`src/rtl/mem_access_arbiter.sv`:
```
// ---------------------------------------------------------------------------
// mem_access_arbiter
//
// Shares one RAM port between the instruction-fetch requester and the data
// requester of the MIPS datapath. The granted request is registered onto the
// RAM bus and held there until the RAM pulses ram_ready. Data has priority.
// A starvation counter forces an instruction grant after STARVE_MAX
// consecutive data grants that completed while a fetch was pending.
//
// Ports
//   CLK        in   clock, rising edge
//   nRST       in   asynchronous active-low reset
//   iREN       in   instruction read request
//   iaddr      in   instruction address            [ADDR_W]
//   iwait      out  1 = instruction access not complete (combinational)
//   iload      out  instruction read data (passthrough of ramload)
//   dREN       in   data read request
//   dWEN       in   data write request (wins over dREN)
//   daddr      in   data address                   [ADDR_W]
//   dstore     in   data write value               [DATA_W]
//   dwait      out  1 = data access not complete (combinational)
//   dload      out  data read data (passthrough of ramload)
//   ramREN     out  registered RAM read strobe
//   ramWEN     out  registered RAM write strobe
//   ramaddr    out  registered RAM address         [ADDR_W]
//   ramstore   out  registered RAM write data      [DATA_W]
//   ramload    in   RAM read data                  [DATA_W]
//   ram_ready  in   access complete, 1-cycle pulse
// ---------------------------------------------------------------------------
module mem_access_arbiter #(
    parameter int ADDR_W     = 32,
    parameter int DATA_W     = 32,
    parameter int STARVE_MAX = 4
) (
    input  logic              CLK,
    input  logic              nRST,
    input  logic              iREN,
    input  logic [ADDR_W-1:0] iaddr,
    output logic              iwait,
    output logic [DATA_W-1:0] iload,
    input  logic              dREN,
    input  logic              dWEN,
    input  logic [ADDR_W-1:0] daddr,
    input  logic [DATA_W-1:0] dstore,
    output logic              dwait,
    output logic [DATA_W-1:0] dload,
    output logic              ramREN,
    output logic              ramWEN,
    output logic [ADDR_W-1:0] ramaddr,
    output logic [DATA_W-1:0] ramstore,
    input  logic [DATA_W-1:0] ramload,
    input  logic              ram_ready
);

    typedef enum logic [1:0] {
        ST_IDLE   = 2'd0,
        ST_IGRANT = 2'd1,
        ST_DGRANT = 2'd2
    } state_t;

    localparam logic [3:0] STARVE_LIM = 4'(STARVE_MAX);

    state_t            r_state;
    logic [3:0]        r_starve_cnt;
    logic              r_ram_ren;
    logic              r_ram_wen;
    logic [ADDR_W-1:0] r_ram_addr;
    logic [DATA_W-1:0] r_ram_store;

    logic              w_i_done;
    logic              w_d_done;
    logic              w_rearb;
    logic [3:0]        w_starve_next;
    state_t            w_arb;

    // Saturating increment of the starvation count.
    function automatic logic [3:0] sat_inc(input logic [3:0] cnt);
        if (cnt >= STARVE_LIM) begin
            return STARVE_LIM;
        end
        return cnt + 4'd1;
    endfunction

    assign w_i_done = (r_state == ST_IGRANT) && ram_ready;
    assign w_d_done = (r_state == ST_DGRANT) && ram_ready;
    assign w_rearb  = (r_state == ST_IDLE) || w_i_done || w_d_done;

    // Count after this edge's update. Arbitration looks at this value so the
    // data grant completing right now is included in the consecutive-grant
    // bound; otherwise one extra data grant would slip in before the forced
    // instruction grant.
    always_comb begin
        w_starve_next = r_starve_cnt;
        if (w_d_done) begin
            w_starve_next = iREN ? sat_inc(r_starve_cnt) : 4'd0;
        end else if (w_i_done) begin
            w_starve_next = 4'd0;
        end
    end

    always_comb begin
        w_arb = ST_IDLE;
        if (iREN && (w_starve_next == STARVE_LIM)) begin
            w_arb = ST_IGRANT;
        end else if (dREN || dWEN) begin
            w_arb = ST_DGRANT;
        end else if (iREN) begin
            w_arb = ST_IGRANT;
        end
    end

    // RAM-side controls are loaded only when a new grant is chosen, so
    // requester inputs moving mid-grant never reach the bus.
    always_ff @(posedge CLK or negedge nRST) begin
        if (!nRST) begin
            r_state      <= ST_IDLE;
            r_starve_cnt <= 4'd0;
            r_ram_ren    <= 1'b0;
            r_ram_wen    <= 1'b0;
            r_ram_addr   <= '0;
            r_ram_store  <= '0;
        end else begin
            r_starve_cnt <= w_starve_next;
            if (w_rearb) begin
                r_state <= w_arb;
                case (w_arb)
                    ST_IGRANT: begin
                        r_ram_addr <= iaddr;
                        r_ram_ren  <= 1'b1;
                        r_ram_wen  <= 1'b0;
                    end
                    ST_DGRANT: begin
                        r_ram_addr  <= daddr;
                        r_ram_store <= dstore;
                        r_ram_wen   <= dWEN;
                        r_ram_ren   <= !dWEN;
                    end
                    default: begin
                        r_ram_ren <= 1'b0;
                        r_ram_wen <= 1'b0;
                    end
                endcase
            end
        end
    end

    assign iwait    = !w_i_done;
    assign dwait    = !w_d_done;
    assign iload    = ramload;
    assign dload    = ramload;
    assign ramREN   = r_ram_ren;
    assign ramWEN   = r_ram_wen;
    assign ramaddr  = r_ram_addr;
    assign ramstore = r_ram_store;

endmodule

```
`config.mk`:
```
export PLATFORM = ihp-sg13g2
export DESIGN_NAME = mem_access_arbiter
export DESIGN_NICKNAME = d
export VERILOG_FILES = /design/src/rtl/mem_access_arbiter.sv
export SDC_FILE = /design/constraint.sdc
export NUM_CORES = 1
export LEC_CHECK = 0
export BUFFER_PORTS_ARGS = -buffer_cell sg13g2_buf_2
export CELL_PAD_IN_SITES_DETAIL_PLACEMENT = 1
export CELL_PAD_IN_SITES_GLOBAL_PLACEMENT = 1
export CORE_ASPECT_RATIO = 2
export CORE_MARGIN = 20
export CORE_UTILIZATION = 35
export CTS_CLUSTER_DIAMETER = 50
export DETAILED_ROUTE_END_ITERATION = 8
export HOLD_SLACK_MARGIN = 0.02
export PLACE_DENSITY_LB_ADDON = 0.2
export SETUP_SLACK_MARGIN = 0.1
export SYNTH_ARGS = -nofsm -noshare
export SYNTH_HDL_FRONTEND = slang
export SYNTH_SLANG_ARGS = --single-unit
```
`constraint.sdc`:
```
create_clock -name CLK -period 3.75 [get_ports CLK]
set_input_delay 0.1875 -clock CLK [delete_from_list [all_inputs] [get_ports CLK]]
set_output_delay 0.1875 -clock CLK [all_outputs]
set_load 0.1 [all_outputs]
```
After elaboration in Yosys (flattened, before gate mapping)
Cells that the tools add are included.
{"block": "classes", "n_bitwise": 0, "eq_ne": 5, "multipliers": 0, "reduce_logical": 13, "mux": 13, "n_div": 0, "add_sub_neg": 1, "order_cmp": 1, "n_shift": 0}
{"op": "one-hot mux 32 bit (2 select lines)", "n": 1}
{"op": "2-to-1 mux 4 bit", "n": 5}
{"op": "adder 4 x 1 -> 4 bit, second input constant", "n": 1}
{"op": "equality test 2 x 1 -> 1 bit, second input constant", "n": 2}
{"op": "equality test 2 bit, second input constant", "n": 2}
{"op": "equality test 4 x 3 -> 1 bit, second input constant", "n": 1}
{"op": ">= comparator 4 x 3 -> 1 bit, second input constant", "n": 1}
{"op": "2-to-1 mux 1 bit", "n": 4}
{"op": "2-to-1 mux 2 bit", "n": 2}
{"op": "AND reduction 2 bit", "n": 2}
{"op": "logical AND 1 bit", "n": 3}
{"op": "zero test 1 bit", "n": 3}
{"op": "logical OR 1 bit", "n": 3}
{"op": "zero test 2 bit", "n": 1}
{"op": "one-hot mux 1 bit (2 select lines)", "n": 1}
{"op": "nonzero test 2 bit", "n": 1}
{"block": "totals", "rom_bits": 0, "out_inout_bits": 132, "elab_cells": 39, "ramBits": 0, "mem_count": 0, "latch_bits": 0, "ff_bits": 72, "in_bits": 134}

Longest topological paths before layout
Gate-level depths: netlist of run 1.
{"block": "depth", "depth_word": 12, "mapped_depth": 8, "ltp_nobuf": 5}

Worst setup path after synthesis of run 1
OpenSTA, ideal clock, no wires.
{"block": "synth_path", "path_kind": "register -> register", "from": "register r_state[1]", "to": "register r_ram_store[0], in the netlist ramstore[0]", "setup_slack_ps": 2509, "stages_incl_launch_ff": 9, "n_path_buf": 3, "required_time_ps": 3624, "period_less_slack_ps": 1241, "t_arrival_ps": 1115, "setup_ps": 126, "path_cell_list": "dfrbpq_1 > buf_2 > inv_1 > or4_1 > and3_1 > a21oi_2 > buf_4 > buf_8 > mux2_1"}
{"block": "synth_via", "elab_chain_cells": 9, "word_cells_on_any_way": 14, "cone_classes": "eq/ne (4); mux (3); reduce/logical (7)"}
{"element": "start: declaration", "line_no": "63", "source": "state_t r_state;"}
{"element": "start signal: assignment", "line_no": "125", "source": "r_state <= w_arb;"}
{"element": "equality test 2 x 1 -> 1 bit", "line_no": "84", "source": "assign w_i_done = (r_state == ST_IGRANT) && ram_ready;"}
{"element": "logical AND 1 bit", "line_no": "84"}
{"element": "2-to-1 mux 4 bit", "line_no": "96", "source": "end else if (w_i_done) begin"}
{"element": "2-to-1 mux 4 bit", "line_no": "94", "source": "if (w_d_done) begin"}
{"element": "equality test 4 x 3 -> 1 bit", "line_no": "103", "source": "if (iREN && (w_starve_next == STARVE_LIM)) begin"}
{"element": "logical AND 1 bit", "line_no": "103"}
{"element": "2-to-1 mux 2 bit", "line_no": "103"}
{"element": "equality test 2 bit", "line_no": "126", "source": "case (w_arb)"}
{"element": "AND reduction 2 bit (no source line) *"}
{"element": "end signal: assignment", "line_no": "134", "source": "r_ram_store <= dstore;"}
{"element": "end: declaration", "line_no": "68", "source": "logic [DATA_W-1:0] r_ram_store;"}
Every way passes the cells marked *; elsewhere a longest branch is shown, timed or not.
A chain may end at the register's enable or synchronous reset.

Worst setup path after layout of run 1
{"block": "layout_path", "from": "register r_state[0]", "to": "register r_ram_addr[23], in the netlist ramaddr[23]"}
{"block": "layout_via", "elab_chain_cells": 10, "word_cells_on_any_way": 17, "cone_classes": "eq/ne (5); mux (4); reduce/logical (8)"}
{"element": "equality test 2 x 1 -> 1 bit", "line_no": "84"}
{"element": "logical AND 1 bit", "line_no": "84"}
{"element": "2-to-1 mux 4 bit", "line_no": "96"}
{"element": "2-to-1 mux 4 bit", "line_no": "94"}
{"element": "equality test 4 x 3 -> 1 bit", "line_no": "103"}
{"element": "logical AND 1 bit", "line_no": "103"}
{"element": "2-to-1 mux 2 bit", "line_no": "103"}
{"element": "equality test 2 bit / equality test 2 x 1 -> 1 bit (equally long branches)", "line_no": "126"}
{"element": "nonzero test 2 bit (no source line)"}
{"element": "AND reduction 2 bit (no source line)"}
{"element": "end signal: assignment", "line_no": "128", "source": "r_ram_addr <= iaddr;"}
{"element": "end signal: assignment", "line_no": "133", "source": "r_ram_addr <= daddr;"}
{"element": "end: declaration", "line_no": "67", "source": "logic [ADDR_W-1:0] r_ram_addr;"}
Parallel ways exist; a longest one is shown, timed or not.

==> impl_results.html, run 1 <==
<table>
<tr><th>Metric</th><th>Value</th></tr>
<tr><th colspan="2">Status</th></tr>
<tr><td>Result of the run</td><td>finished with violations</td></tr>
<tr><td>Failing checks</td><td>max-fanout violations</td></tr>
<tr><th colspan="2">STA</th></tr>
<tr><td>Pins over their fanout limit</td><td>1</td></tr>
<tr><td>Final setup violation count</td><td>0</td></tr>
<tr><td>Fin. Hold Viols</td><td>0</td></tr>
<tr><td>Transition time at the pin with the least slew margin</td><td>between 200 and 300 ps</td></tr>
<tr><td>Setup Skew</td><td>roughly 3.5 ps</td></tr>
<tr><td>Hold Slack</td><td>approximately 69 ps</td></tr>
<tr><td>Share of the cycle needed by the critical path after routing</td><td>between 50% and 60%</td></tr>
<tr><td>Post-route setup TNS</td><td>0 ps</td></tr>
<tr><td>Setup repair after global routing missed its margin</td><td>no</td></tr>
<tr><td>Clock period minus worst slack</td><td>roughly 2000 ps</td></tr>
<tr><td>Max Freq</td><td>512.1 MHz</td></tr>
<tr><td>Final Slew Violations</td><td>0</td></tr>
<tr><td>Headroom to the max-slew limit</td><td>between 80% and 90%</td></tr>
<tr><th colspan="2">Yosys</th></tr>
<tr><td>Post-Synthesis Cell Area</td><td>6365 sq um</td></tr>
<tr><td>Instance count of the mapped netlist</td><td>between 300 and 400</td></tr>
<tr><td>Most instantiated flip-flop cell in the synthesis netlist</td><td>dfrbpq_1</td></tr>
<tr><td>Per-instance average area after synthesis</td><td>between 15 and 20 sq um</td></tr>
<tr><td>Cell accounting for the most synthesized area</td><td>dfrbpq_1</td></tr>
<tr><td>Library cell with the highest instance count after synthesis</td><td>dfrbpq_1</td></tr>
<tr><td>Net Count, Synth</td><td>500</td></tr>
<tr><td>Flip-flop and latch count after synthesis</td><td>72</td></tr>
<tr><td>Unique cell type count in the Yosys netlist</td><td>30</td></tr>
<tr><td>Top-area cell type share of the netlist area</td><td>around 55%</td></tr>
<tr><td>Portion of the post-synthesis area used by sequential elements</td><td>55.42%</td></tr>
<tr><td>Cell types with the highest counts after synthesis</td><td>72 x dfrbpq_1, 69 x inv_1, 68 x buf_1</td></tr>
<tr><td>Yosys warns</td><td>1</td></tr>
<tr><td>Top cells by area, synth</td><td>dfrbpq_1 55%, mux2_1 9.4%, buf_1 7.8%</td></tr>
<tr><th colspan="2">Floorplan</th></tr>
<tr><td>Initial cell density of the core</td><td>36.16%</td></tr>
<tr><td>Horizontal die dimension</td><td>about 140 um</td></tr>
<tr><td>Vert. Die Dim</td><td>around 230 um</td></tr>
<tr><td>Tapcells</td><td>0</td></tr>
<tr><td>Area of the placeable core</td><td>approximately 18000 sq um</td></tr>
<tr><td>DIE AREA</td><td>31230 sq um</td></tr>
<tr><td>Count of boundary I/O pins</td><td>roughly 270</td></tr>
<tr><td>Site row count</td><td>49</td></tr>
<tr><th colspan="2">GRT</th></tr>
<tr><td>Initial antenna violation count</td><td>0</td></tr>
<tr><td>First-pass GRT wire length</td><td>roughly 25000 um</td></tr>
<tr><td>Number of global-route vias before repair</td><td>3119</td></tr>
<tr><td>Pin count of the biggest net entering global routing</td><td>17</td></tr>
<tr><td>GRT Util Overall</td><td>around 7.6%</td></tr>
<tr><td>GRT Residual Overflow</td><td>0</td></tr>
<tr><th colspan="2">CTS</th></tr>
<tr><td>Clock root cell</td><td>buf_8</td></tr>
<tr><td>Clock tree from TritonCTS</td><td>built</td></tr>
<tr><td>Count of buffers added by post-CTS timing repair for setup</td><td>0</td></tr>
<tr><td>Clock slew at the register clock pins of the worst setup and hold paths</td><td>30 ps</td></tr>
<tr><td>Clock latency of the later-clocked register in the worst-skew pair</td><td>a little under 300 ps</td></tr>
<tr><td>Clock Sink Count</td><td>72</td></tr>
<tr><td>Maximum level of the CTS H-tree</td><td>4</td></tr>
<tr><td>Number of buffers on the longest clock path</td><td>2</td></tr>
<tr><td>Number of gates resized after cts</td><td>0</td></tr>
<tr><td>Number of hold buffers added after cts</td><td>0</td></tr>
<tr><td>Number of buffers created by CTS</td><td>17</td></tr>
<tr><th colspan="2">Job</th></tr>
<tr><td>Total of max-cap violations</td><td>0</td></tr>
<tr><th colspan="2">Hold path</th></tr>
<tr><td>Hold wc startpoint</td><td>daddr[2]</td></tr>
<tr><td>Type of the tightest min-delay check</td><td>in -&gt; reg</td></tr>
<tr><td>Cell depth of the worst min-delay path</td><td>3</td></tr>
<tr><td>Sink of the worst hold path</td><td>ramaddr[2]</td></tr>
<tr><th colspan="2">Drt</th></tr>
<tr><td>Via total after detailed routing</td><td>between 2k and 3k</td></tr>
<tr><td>Final WL</td><td>17060 um</td></tr>
<tr><td>1st-pass router iterations</td><td>4</td></tr>
<tr><td>Vias per Instance</td><td>5.581</td></tr>
<tr><td>1st-iter DRT viols</td><td>about 150</td></tr>
<tr><td>Routed WL per cell</td><td>roughly 33 um</td></tr>
<tr><td>Count of unresolved DRC violations after routing</td><td>0</td></tr>
<tr><td>ANT nets after route</td><td>0</td></tr>
<tr><th colspan="2">Critical path</th></tr>
<tr><td>FF-to-FF End</td><td>ramaddr[23]</td></tr>
<tr><td>CP Class</td><td>reg -&gt; reg</td></tr>
<tr><td>CP top delay family</td><td>buffers and inverters</td></tr>
<tr><td>Largest stage delay on the critical path</td><td>approximately 240 ps</td></tr>
<tr><td>Cell repeated most along the worst path</td><td>buf_1</td></tr>
<tr><td>Type of destination of the critical path</td><td>flip-flop</td></tr>
<tr><td>Reg-to-Reg Start</td><td>r_state[0]</td></tr>
<tr><td>Kind of start point of the critical path</td><td>flip-flop</td></tr>
<tr><td>Critical path buffer and inverter count</td><td>4</td></tr>
<tr><td>Reg2reg path depth</td><td>9</td></tr>
<tr><td>Setup crit start</td><td>r_state[0]</td></tr>
<tr><td>Worst path required time</td><td>3900 ps</td></tr>
<tr><td>Critical-path top delay cell</td><td>a22oi_1</td></tr>
<tr><td>Setup slack, reg-to-reg</td><td>roughly 1800 ps</td></tr>
<tr><td>Arrival @ worst endpoint</td><td>between 2000 and 2500 ps</td></tr>
<tr><td>Critical path cell sequence</td><td>buf_1, nor2b_2, nand4_1, a22oi_1, a21oi_2, buf_1, buf_1, buf_1, a221oi_1</td></tr>
<tr><td>Crit-path max FO</td><td>8</td></tr>
<tr><th colspan="2">Placement</th></tr>
<tr><td>Count of input and output buffers</td><td>approximately 170</td></tr>
<tr><td>Hpwl dp</td><td>~14000 um</td></tr>
<tr><td>Final GP Congestion</td><td>roughly 0.56</td></tr>
<tr><th colspan="2">Power and ir drop</th></tr>
<tr><td>Peak supply drop</td><td>about 3.0 mV</td></tr>
<tr><td>Leak</td><td>roughly 600 nW</td></tr>
<tr><td>Power density over cell area</td><td>473.9 nW/um^2</td></tr>
<tr><th colspan="2">Layout</th></tr>
<tr><td>Number of diodes added for antenna fixing</td><td>0</td></tr>
<tr><td>Area Overhead vs Synth</td><td>29.56%</td></tr>
<tr><td>Number of filler instances in the final layout</td><td>between 1k and 1.5k</td></tr>
<tr><td>Fraction of final layout cells sized beyond drive strength 1</td><td>between 30% and 40%</td></tr>
<tr><td>Nets@finish</td><td>roughly 640</td></tr>
</table>
[kinds of logic (layout without fill, tap and decap cells)]
group	count (synthesis)	in the layout	share of synthesized area, %
multiplexers	33	33	9.407
AO/OA/AOI/OAI	47	47	10.00
AND/OR/NAND/NOR	62	62	8.181
flip-flops	72	72	55.42
buffers and inverters	150	295	16.53
XOR/XNOR	2	2	0.4561
[layout by cell type, fill, tap and decap left out, drive strengths merged]
cell,count
buf,218
inv,77
dfrbpq,72
nor2,35
mux2,33
a221oi,33
a21o,6
nand2,5
nand3,4
nor4,4
a21oi,4
and2,3
a22oi,2
or2,2
o21ai,2
nor2b,2
xor2,1
nand4,1
xnor2,1
or3,1
nand2b,1
or4,1
and3,1
nor3,1
and4,1
[routing by layer]
metal / global-route usage (%) / up-vias / wire (um)
Metal1: - / 1483 / -
Metal2: 19.66 / 1295 / 9383
Metal3: 11.11 / 74 / 7282
Metal4: 0.4221 / 0 / 391
Metal5: 0 / - / 0
[power breakdown]
| part | internal (mW) | switching [mW] | total, mW |
|---|---|---|---|
| Clock | 0.644 | 0.267 | 0.911 |
| Combinational | 0.336 | 1.17 | 1.51 |
| Sequential | 1.39 | 0.0964 | 1.49 |
[stage by stage]
| step | power, mW | instance area [sq um] | setup slack, ps | utilization [%] | std cells |
|---|---|---|---|---|---|
| 2_1_floorplan | 2.800 | 6365 | 2509 | - | 366 |
| 3_3_place_gp | 3.000 | 7454 | 1903 | 42.34 | 486 |
| 3_5_place_dp | 3.018 | 7454 | 1790 | 42.34 | 486 |
| 4_1_cts | 3.940 | 8246 | 1787 | 46.85 | 511 |
| 5_1_grt | 4.042 | 8246 | 1630 | 46.85 | 511 |
| 6_report | 3.908 | 8246 | 1797 | 46.85 | 511 |
[state kept, by name (all words and copies together) (netlist names)]
signal and count:
r_starve_cnt 4, ramaddr 32, ramstore 32, ramREN 1
ramWEN 1, r_state 2
[worst max path at each step]
| stage | to | slack, ps | cells after the start |
|---|---|---|---|
| 2_1_floorplan | ramstore[0] | 2510 | 8 |
| 3_3_place_gp | ramstore[10] | 1900 | 9 |
| 3_5_place_dp | ramaddr[23] | 1790 | 9 |
| 4_1_cts | ramaddr[23] | 1790 | 9 |
| 5_1_grt | ramaddr[23] | 1630 | 9 |
| 6_report | ramaddr[23] | 1800 | 9 |
[cell type report]
| cell class | count | area (sq um) | share of cell area (%) |
|---|---|---|---|
| flip-flops and latches | 72 | 3527 | 42.77 |
| multi-input cells | 144 | 1785 | 21.65 |
| repair buffers | 201 | 1765 | 21.41 |
| clock inverters | 8 | 43.55 | 0.5281 |
| clock buffers | 17 | 749.3 | 9.087 |
| inverters | 69 | 375.6 | 4.554 |
[tightest hold or removal path, stage by stage]
cell and delay (ps):
buf_2 60, inv_1 30, a221oi_1 50
Note: power is estimated with default switching activity, not from simulation.
==> run 2, diff against run 1 <==
Settings changed: CORE_UTILIZATION 35 to 29.
Clock period 3.75 ns to 1.65 ns, I/O delays scaled along.
==> impl_results.html, run 2 (synthesis results as in run 1) <==
<table>
<tr><th>Metric</th><th>Value</th></tr>
<tr><th colspan="2">Floorplan</th></tr>
<tr><td>Vert. Die Dim</td><td>249.5 um (+8.1%)</td></tr>
<tr><td>Tapcells</td><td>0 (unchanged)</td></tr>
<tr><td>Area of the placeable core</td><td>21260 sq um (+21%)</td></tr>
<tr><td>Initial cell density of the core</td><td>29.94% (-6.2 points)</td></tr>
<tr><td>Site row count</td><td>54 (+10%)</td></tr>
<tr><td>Count of boundary I/O pins</td><td>266 (unchanged)</td></tr>
<tr><td>Horizontal die dimension</td><td>144.8 um (+6.9%)</td></tr>
<tr><td>DIE AREA</td><td>36120 sq um (+16%)</td></tr>
<tr><th colspan="2">GRT</th></tr>
<tr><td>Pin count of the biggest net entering global routing</td><td>17 (unchanged)</td></tr>
<tr><td>GRT Residual Overflow</td><td>0 (unchanged)</td></tr>
<tr><td>GRT Util Overall</td><td>7.354% (-0.22 points)</td></tr>
<tr><td>First-pass GRT wire length</td><td>28520 um (+15%)</td></tr>
<tr><td>Number of global-route vias before repair</td><td>3768 (+21%)</td></tr>
<tr><td>Initial antenna violation count</td><td>0 (unchanged)</td></tr>
<tr><th colspan="2">CTS</th></tr>
<tr><td>Number of buffers on the longest clock path</td><td>2 (unchanged)</td></tr>
<tr><td>Number of buffers created by CTS</td><td>17 (unchanged)</td></tr>
<tr><td>Clock slew at the register clock pins of the worst setup and hold paths</td><td>30 ps (about the same)</td></tr>
<tr><td>Clock latency of the later-clocked register in the worst-skew pair</td><td>290 ps (about the same)</td></tr>
<tr><td>Maximum level of the CTS H-tree</td><td>4 (unchanged)</td></tr>
<tr><td>Clock root cell</td><td>buf_8</td></tr>
<tr><td>Clock Sink Count</td><td>72 (unchanged)</td></tr>
<tr><td>Clock tree from TritonCTS</td><td>built</td></tr>
<tr><th colspan="2">Layout</th></tr>
<tr><td>Commonest cells after routing, fill and taps aside</td><td>176 x buf_2, 98 x dlygate4sd3_1, 77 x inv_1, 70 x dfrbpq_1, 35 x nor2_1</td></tr>
<tr><td>Area Overhead vs Synth</td><td>57.04%</td></tr>
<tr><td>Nets@finish</td><td>746 (+17%)</td></tr>
<tr><td>Number of diodes added for antenna fixing</td><td>0 (unchanged)</td></tr>
<tr><td>Commonest non-fill, non-tap cell in the layout</td><td>buf_2</td></tr>
<tr><td>Fin util</td><td>47.01% (+0.17 points)</td></tr>
<tr><td>Number of filler instances in the final layout</td><td>1406 (+17%)</td></tr>
<tr><td>Fraction of final layout cells sized beyond drive strength 1</td><td>33.01% (-3.8 points)</td></tr>
<tr><th colspan="2">Drt</th></tr>
<tr><td>1st-iter DRT viols</td><td>137 (-5.5%)</td></tr>
<tr><td>1st-pass router iterations</td><td>4 (unchanged)</td></tr>
<tr><td>Final WL</td><td>19380 um (+14%)</td></tr>
<tr><td>ANT nets after route</td><td>0 (unchanged)</td></tr>
<tr><td>Metal4 layer wire length in the routed design</td><td>601 um (+54%)</td></tr>
<tr><td>Via total after detailed routing</td><td>3368 (+18%)</td></tr>
<tr><td>Metal3 Routed Length</td><td>8092 um (+11%)</td></tr>
<tr><td>Wire length on Metal2</td><td>10680 um (+14%)</td></tr>
<tr><td>Vias per Instance</td><td>5.450 (-2.4%)</td></tr>
<tr><td>Routed WL per cell</td><td>31.35 um (-6.1%)</td></tr>
<tr><td>Count of unresolved DRC violations after routing</td><td>0 (unchanged)</td></tr>
<tr><th colspan="2">Critical path</th></tr>
<tr><td>Reg-to-Reg Start</td><td>r_state[0]</td></tr>
<tr><td>FF-to-FF End</td><td>ramstore[6]</td></tr>
<tr><td>Critical-path top delay cell</td><td>or4_1</td></tr>
<tr><td>Worst path required time</td><td>1820 ps (-2080 ps)</td></tr>
<tr><td>Reg2reg path depth</td><td>7 (-2)</td></tr>
<tr><td>Kind of start point of the critical path</td><td>flip-flop</td></tr>
<tr><td>Arrival @ worst endpoint</td><td>1640 ps (-460 ps)</td></tr>
<tr><td>Critical path cell sequence</td><td>nand2b_2, or4_1, and3_1, a21oi_2, buf_8, buf_4, mux2_1</td></tr>
<tr><td>CP Class</td><td>reg -&gt; reg</td></tr>
<tr><td>Type of destination of the critical path</td><td>flip-flop</td></tr>
<tr><td>Setup slack, reg-to-reg</td><td>180 ps (-1620 ps)</td></tr>
<tr><td>Largest stage delay on the critical path</td><td>250 ps (about the same)</td></tr>
<tr><td>Crit-path max FO</td><td>8 (unchanged)</td></tr>
<tr><th colspan="2">Power and ir drop</th></tr>
<tr><td>Leak</td><td>747.3 nW (+25%)</td></tr>
<tr><td>Power density over cell area</td><td>911.8 nW/um^2 (+92%)</td></tr>
<tr><td>Post-layout power</td><td>9.114 mW (+130%)</td></tr>
<tr><td>Peak supply drop</td><td>7.810 mV (+160%)</td></tr>
<tr><th colspan="2">Placement</th></tr>
<tr><td>Count of input and output buffers</td><td>169 (unchanged)</td></tr>
<tr><td>Setup slack after placement</td><td>55.34 ps (-1735 ps)</td></tr>
<tr><td>Hpwl dp</td><td>13870 um (-2.7%)</td></tr>
<tr><td>Final GP Congestion</td><td>0.5901 (+5.2%)</td></tr>
<tr><th colspan="2">STA</th></tr>
<tr><td>Share of the cycle needed by the critical path after routing</td><td>88.96% (+37 points)</td></tr>
<tr><td>Setup Skew</td><td>6.596 ps (+3.093 ps)</td></tr>
<tr><td>Headroom to the max-slew limit</td><td>90.66% (+0.94 points)</td></tr>
<tr><td>Final Slew Violations</td><td>0 (unchanged)</td></tr>
<tr><td>Clock period minus worst slack</td><td>1468 ps (-484.7 ps)</td></tr>
<tr><td>Setup repair after global routing missed its margin</td><td>yes</td></tr>
<tr><td>Hold Slack</td><td>40.16 ps (-28.63 ps)</td></tr>
<tr><td>Pins over their fanout limit</td><td>1 (unchanged)</td></tr>
<tr><td>Final setup violation count</td><td>0 (unchanged)</td></tr>
<tr><td>Fin. Hold Viols</td><td>0 (unchanged)</td></tr>
<tr><td>Post-route setup TNS</td><td>0 ps (unchanged)</td></tr>
<tr><td>Setup WS post-layout</td><td>182.1 ps (-1615 ps)</td></tr>
<tr><td>Max Freq</td><td>681.3 MHz (+33%)</td></tr>
<tr><td>Transition time at the pin with the least slew margin</td><td>234.1 ps (-23.53 ps)</td></tr>
<tr><th colspan="2">Status</th></tr>
<tr><td>Failing checks</td><td>max-fanout violations</td></tr>
<tr><td>Result of the run</td><td>finished with violations</td></tr>
<tr><th colspan="2">Job</th></tr>
<tr><td>Total of max-cap violations</td><td>0 (unchanged)</td></tr>
<tr><th colspan="2">Hold path</th></tr>
<tr><td>Cell depth of the worst min-delay path</td><td>3 (unchanged)</td></tr>
<tr><td>Type of the tightest min-delay check</td><td>in -&gt; reg</td></tr>
<tr><td>Sink of the worst hold path</td><td>r_state[0]</td></tr>
<tr><td>Hold wc startpoint</td><td>iREN</td></tr>
</table>
## run 2: per-stage QoR
stage / instances / area (sq um)
finish: 618 / 9996
global route: 618 / 9996
CTS: 615 / 9914
detailed placement: 493 / 7532
global placement: 493 / 7532
floorplan: 366 / 6365
## run 2: worst max path at each step
stage	startpoint	slack [ps]	cells past startpoint	end
6_report	r_state[0]	180	7	ramstore[6]
5_1_grt	r_starve_cnt[1]	80	7	ramaddr[12]
4_1_cts	r_state[0]	110	7	ramaddr[12]
3_5_place_dp	r_state[0]	60	7	ramaddr[20]
3_3_place_gp	r_state[0]	130	7	ramstore[12]
2_1_floorplan	r_state[1]	410	8	ramstore[0]
## run 2: critical path: cells and delay by family (launching register included)
family	cells	cell delay, ps
AO/OA/AOI/OAI	1	150
multiplexers	1	180
flip-flops	1	220
buffers and inverters	2	270
AND/OR/NAND/NOR	3	540
## run 2: power breakdown
part	internal, mW	total (mW)	switching [mW]
clock	1.46	2.06	0.600
sequential	3.16	3.39	0.231
combinational	0.944	3.66	2.71
## run 2: timing repair
item / 4_1_cts / 5_1_grt
hold buffers: 97 / 1
endpoints found under the setup margin: 17 / 53
gates resized for setup: 3 / 12
setup buffers: 0 / 2
endpoints found under the hold margin: 66 / 1
pin swaps: 0 / 3
## run 2: area by class of cell
type	instances	area (sq um)	area share, %
clock buffers	17	749.3	7.497
inverters	69	375.6	3.757
clock inverters	8	43.55	0.4357
flip-flops and latches	72	3531	35.32
multi-input cells	144	1791	17.92
repair buffers	308	3505	35.07
## run 2: routing by layer
| layer | vias to the layer above | part of all wire, % | global-route usage, % |
|---|---|---|---|
| Metal1 | 1699 | - | - |
| Metal2 | 1579 | 55 | 19.79 |
| Metal3 | 90 | 42 | 10.42 |
| Metal4 | 0 | 3.1 | 0.5045 |
| Metal5 | - | 0 | 0 |
==> run 3, diff against run 2 <==
Settings changed: CTS_BUF_LIST set to sg13g2_buf_4 sg13g2_buf_8, CTS_CLUSTER_DIAMETER 50 to 80.
==> impl_results.html, run 3 (synthesis results as in run 1) <==
<table>
<tr><th>Metric</th><th>Value</th></tr>
<tr><th colspan="2">Status</th></tr>
<tr><td>Result of the run</td><td>finished with violations</td></tr>
<tr><td>Failing checks</td><td>max-fanout violations</td></tr>
<tr><th colspan="2">Drt</th></tr>
<tr><td>1st-pass router iterations</td><td>4 (unchanged)</td></tr>
<tr><td>Final WL</td><td>17090 um (-12%)</td></tr>
<tr><td>Metal3 Routed Length</td><td>7600 um (-6.1%)</td></tr>
<tr><td>Via total after detailed routing</td><td>3017 (-10%)</td></tr>
<tr><td>1st-iter DRT viols</td><td>99 (-28%)</td></tr>
<tr><td>Count of unresolved DRC violations after routing</td><td>0 (unchanged)</td></tr>
<tr><td>Routed WL per cell</td><td>30.63 um (-2.3%)</td></tr>
<tr><td>ANT nets after route</td><td>0 (unchanged)</td></tr>
<tr><td>Vias per Instance</td><td>5.407 (-0.79%)</td></tr>
<tr><td>Wire length on Metal2</td><td>9294 um (-13%)</td></tr>
<tr><td>Metal4 layer wire length in the routed design</td><td>196 um (-67%)</td></tr>
<tr><th colspan="2">Critical path</th></tr>
<tr><td>Worst path required time</td><td>1760 ps (-60 ps)</td></tr>
<tr><td>Crit-path max FO</td><td>8 (unchanged)</td></tr>
<tr><td>Setup slack, reg-to-reg</td><td>200 ps (+20 ps)</td></tr>
<tr><td>Arrival @ worst endpoint</td><td>1550 ps (-90 ps)</td></tr>
<tr><td>CP Class</td><td>reg -&gt; reg</td></tr>
<tr><td>Kind of start point of the critical path</td><td>flip-flop</td></tr>
<tr><td>Setup crit start</td><td>r_state[1]</td></tr>
<tr><td>Critical path cell sequence</td><td>inv_1, or4_1, and3_1, a21oi_2, buf_4, buf_2, mux2_1</td></tr>
<tr><td>Type of destination of the critical path</td><td>flip-flop</td></tr>
<tr><td>Critical-path top delay cell</td><td>dfrbpq_1</td></tr>
<tr><td>Reg-to-Reg Start</td><td>r_state[1]</td></tr>
<tr><td>Largest stage delay on the critical path</td><td>250 ps (about the same)</td></tr>
<tr><th colspan="2">Floorplan</th></tr>
<tr><td>Count of boundary I/O pins</td><td>266 (unchanged)</td></tr>
<tr><td>Initial cell density of the core</td><td>29.94% (unchanged)</td></tr>
<tr><td>Area of the placeable core</td><td>21260 sq um (unchanged)</td></tr>
<tr><td>Tapcells</td><td>0 (unchanged)</td></tr>
<tr><td>DIE AREA</td><td>36120 sq um (unchanged)</td></tr>
<tr><td>Horizontal die dimension</td><td>144.8 um (unchanged)</td></tr>
<tr><td>Site row count</td><td>54 (unchanged)</td></tr>
<tr><td>Vert. Die Dim</td><td>249.5 um (unchanged)</td></tr>
<tr><th colspan="2">STA</th></tr>
<tr><td>Pins over their fanout limit</td><td>1 (unchanged)</td></tr>
<tr><td>Headroom to the max-slew limit</td><td>90.65% (about the same)</td></tr>
<tr><td>Transition time at the pin with the least slew margin</td><td>234.4 ps (+0.2677 ps)</td></tr>
<tr><td>Final Slew Violations</td><td>0 (unchanged)</td></tr>
<tr><td>Share of the cycle needed by the critical path after routing</td><td>87.59% (-1.4 points)</td></tr>
<tr><td>Setup Skew</td><td>3.539 ps (-3.056 ps)</td></tr>
<tr><td>Final setup violation count</td><td>0 (unchanged)</td></tr>
<tr><td>Post-route setup TNS</td><td>0 ps (unchanged)</td></tr>
<tr><td>Fin. Hold Viols</td><td>0 (unchanged)</td></tr>
<tr><td>Setup repair after global routing missed its margin</td><td>yes</td></tr>
<tr><td>Clock period minus worst slack</td><td>1445 ps (-22.70 ps)</td></tr>
<tr><td>Max Freq</td><td>692.0 MHz (+1.6%)</td></tr>
<tr><th colspan="2">Layout</th></tr>
<tr><td>Number of diodes added for antenna fixing</td><td>0 (unchanged)</td></tr>
<tr><td>Nets@finish</td><td>686 (-8.0%)</td></tr>
<tr><td>Number of standard cells in the final layout excluding fillers</td><td>558 (-9.7%)</td></tr>
<tr><td>Fraction of final layout cells sized beyond drive strength 1</td><td>36.56% (+3.5 points)</td></tr>
<tr><td>Commonest cells after routing, fill and taps aside</td><td>178 x buf_2, 77 x inv_1, 71 x dfrbpq_1, 37 x dlygate4sd3_1, 35 x nor2_1</td></tr>
<tr><td>Area Overhead vs Synth</td><td>35.72%</td></tr>
<tr><td>Commonest non-fill, non-tap cell in the layout</td><td>buf_2</td></tr>
<tr><th colspan="2">Placement</th></tr>
<tr><td>Placed Instances</td><td>493 (unchanged)</td></tr>
<tr><td>Hpwl dp</td><td>13870 um (unchanged)</td></tr>
<tr><td>Final GP Congestion</td><td>0.5901 (unchanged)</td></tr>
<tr><td>Count of input and output buffers</td><td>169 (unchanged)</td></tr>
<tr><th colspan="2">Power and ir drop</th></tr>
<tr><td>Clk network pwr share</td><td>15.2% (-7.4 points)</td></tr>
<tr><td>Portion of total power attributed to combinational logic</td><td>43.4% (+3.3 points)</td></tr>
<tr><td>Switching pwr</td><td>3.376 mW (-4.7%)</td></tr>
<tr><td>Fraction of power spent switching nets</td><td>41.39% (+2.5 points)</td></tr>
<tr><td>Leak</td><td>803.0 nW (+7.5%)</td></tr>
<tr><td>Power density over cell area</td><td>944.2 nW/um^2 (+3.6%)</td></tr>
<tr><td>Sequential Power Share</td><td>41.4% (+4.1 points)</td></tr>
<tr><td>Peak supply drop</td><td>7.535 mV (-3.5%)</td></tr>
<tr><td>Internal power</td><td>4.780 mW (-14%)</td></tr>
<tr><th colspan="2">GRT</th></tr>
<tr><td>GRT Residual Overflow</td><td>0 (unchanged)</td></tr>
<tr><td>GRT Util Overall</td><td>6.461% (-0.89 points)</td></tr>
<tr><td>Pin count of the biggest net entering global routing</td><td>17 (unchanged)</td></tr>
<tr><td>Number of global-route vias before repair</td><td>3418 (-9.3%)</td></tr>
<tr><td>First-pass GRT wire length</td><td>24900 um (-13%)</td></tr>
<tr><td>Initial antenna violation count</td><td>0 (unchanged)</td></tr>
<tr><th colspan="2">CTS</th></tr>
<tr><td>Number of buffers created by CTS</td><td>17 (unchanged)</td></tr>
<tr><td>Number of buffers on the longest clock path</td><td>2 (unchanged)</td></tr>
<tr><td>Clock tree from TritonCTS</td><td>built</td></tr>
<tr><td>Clock root cell</td><td>buf_8</td></tr>
<tr><td>Clock latency of the later-clocked register in the worst-skew pair</td><td>230 ps (-60 ps)</td></tr>
<tr><td>Clock Sink Count</td><td>72 (unchanged)</td></tr>
<tr><td>Clock slew at the register clock pins of the worst setup and hold paths</td><td>30 ps (about the same)</td></tr>
<tr><td>Maximum level of the CTS H-tree</td><td>4 (unchanged)</td></tr>
<tr><th colspan="2">Hold path</th></tr>
<tr><td>Hold wc startpoint</td><td>daddr[6]</td></tr>
<tr><td>Type of the tightest min-delay check</td><td>in -&gt; reg</td></tr>
<tr><th colspan="2">Job</th></tr>
<tr><td>Total of max-cap violations</td><td>0 (unchanged)</td></tr>
</table>
run 3: changes by cell type in the layout (fill, tap and decap cells not counted):
cell           previous run  this run
buf_4                     4         3
buf_8                     3        18
buf_2                   176       178
dfrbpq_1                 70        71
dfrbpq_2                  2         1
buf_16                   16         0
a21o_1                    6         5
a21o_2                    0         1
dlygate4sd3_1            98        37
buf_1                    28        29
run 3: worst paths after layout:
check | to | depth (start not counted)
max reg2reg | ramstore[25] | 7
min reg2reg | ramREN | 2
min | ramaddr[6] | 3
max in group asynchronous | ramaddr[14] | 3
max | ramstore[25] | 7
min in group asynchronous | ramstore[29] | 1
run 3: layout make-up:
| class | instances | area, sq um |
|---|---|---|
| fillers | 1491 | 12620 |
| multi-input cells | 144 | 1793 |
| repair buffers | 248 | 2497 |
| flip-flops and latches | 72 | 3529 |
| clock buffers | 17 | 401.0 |
| clock inverters | 8 | 43.55 |
| inverters | 69 | 375.6 |
run 3: worst max-delay path, delay by kind of cell (launching register included):
| family | cells | cell delay, ps |
|---|---|---|
| AOI/OAI and AO/OA | 1 | 140 |
| muxes | 1 | 160 |
| and+or+nand+nor | 2 | 370 |
| DFF | 1 | 250 |
| buffers and inverters | 3 | 390 |
run 3: layer usage:
layer   vias up  global-route usage (%)  part of all wire [%]
Metal3       49                   9.899                    44
Metal2     1394                   16.56                    54
Metal5        -                       0                     0
Metal1     1574                       -                     -
Metal4        0                  0.2716                   1.1
run 3: power groups by stage:
| stage | registers [mW] | logic (mW) | clock network (mW) |
|---|---|---|---|
| global placement | 3.40 | 3.46 | 0 |
| CTS | 3.39 | 3.53 | 1.28 |
| detailed placement | 3.40 | 3.49 | 0 |
| floorplan | 5.38 | 0.979 | 0 |
| finish | 3.38 | 3.54 | 1.24 |
| global route | 3.44 | 3.69 | 1.35 |
run 3: timing repair:
item                       in CTS  in global routing
setup buffers                   0                  3
setup endpoints to repair      17                 53
hold endpoints to repair       13                 13
pin swaps                       0                  1
resized for setup               3                  9
hold buffers                   22                 15
run 3: stage by stage:
stage | util, % | power (mW) | area [sq um] | hold WS [ps] | setup slack (ps)
3_5_place_dp | 35.42 | 6.889 | 7532 | 165.5 | 55.34
3_3_place_gp | 35.42 | 6.859 | 7532 | 165.5 | 130.6
4_1_cts | 39.23 | 8.196 | 8341 | 20.12 | 117.2
6_report | 40.63 | 8.156 | 8638 | 36.08 | 204.8
5_1_grt | 40.63 | 8.477 | 8638 | 20.74 | 84.68
2_1_floorplan | - | 6.363 | 6365 | 179.5 | 409.0
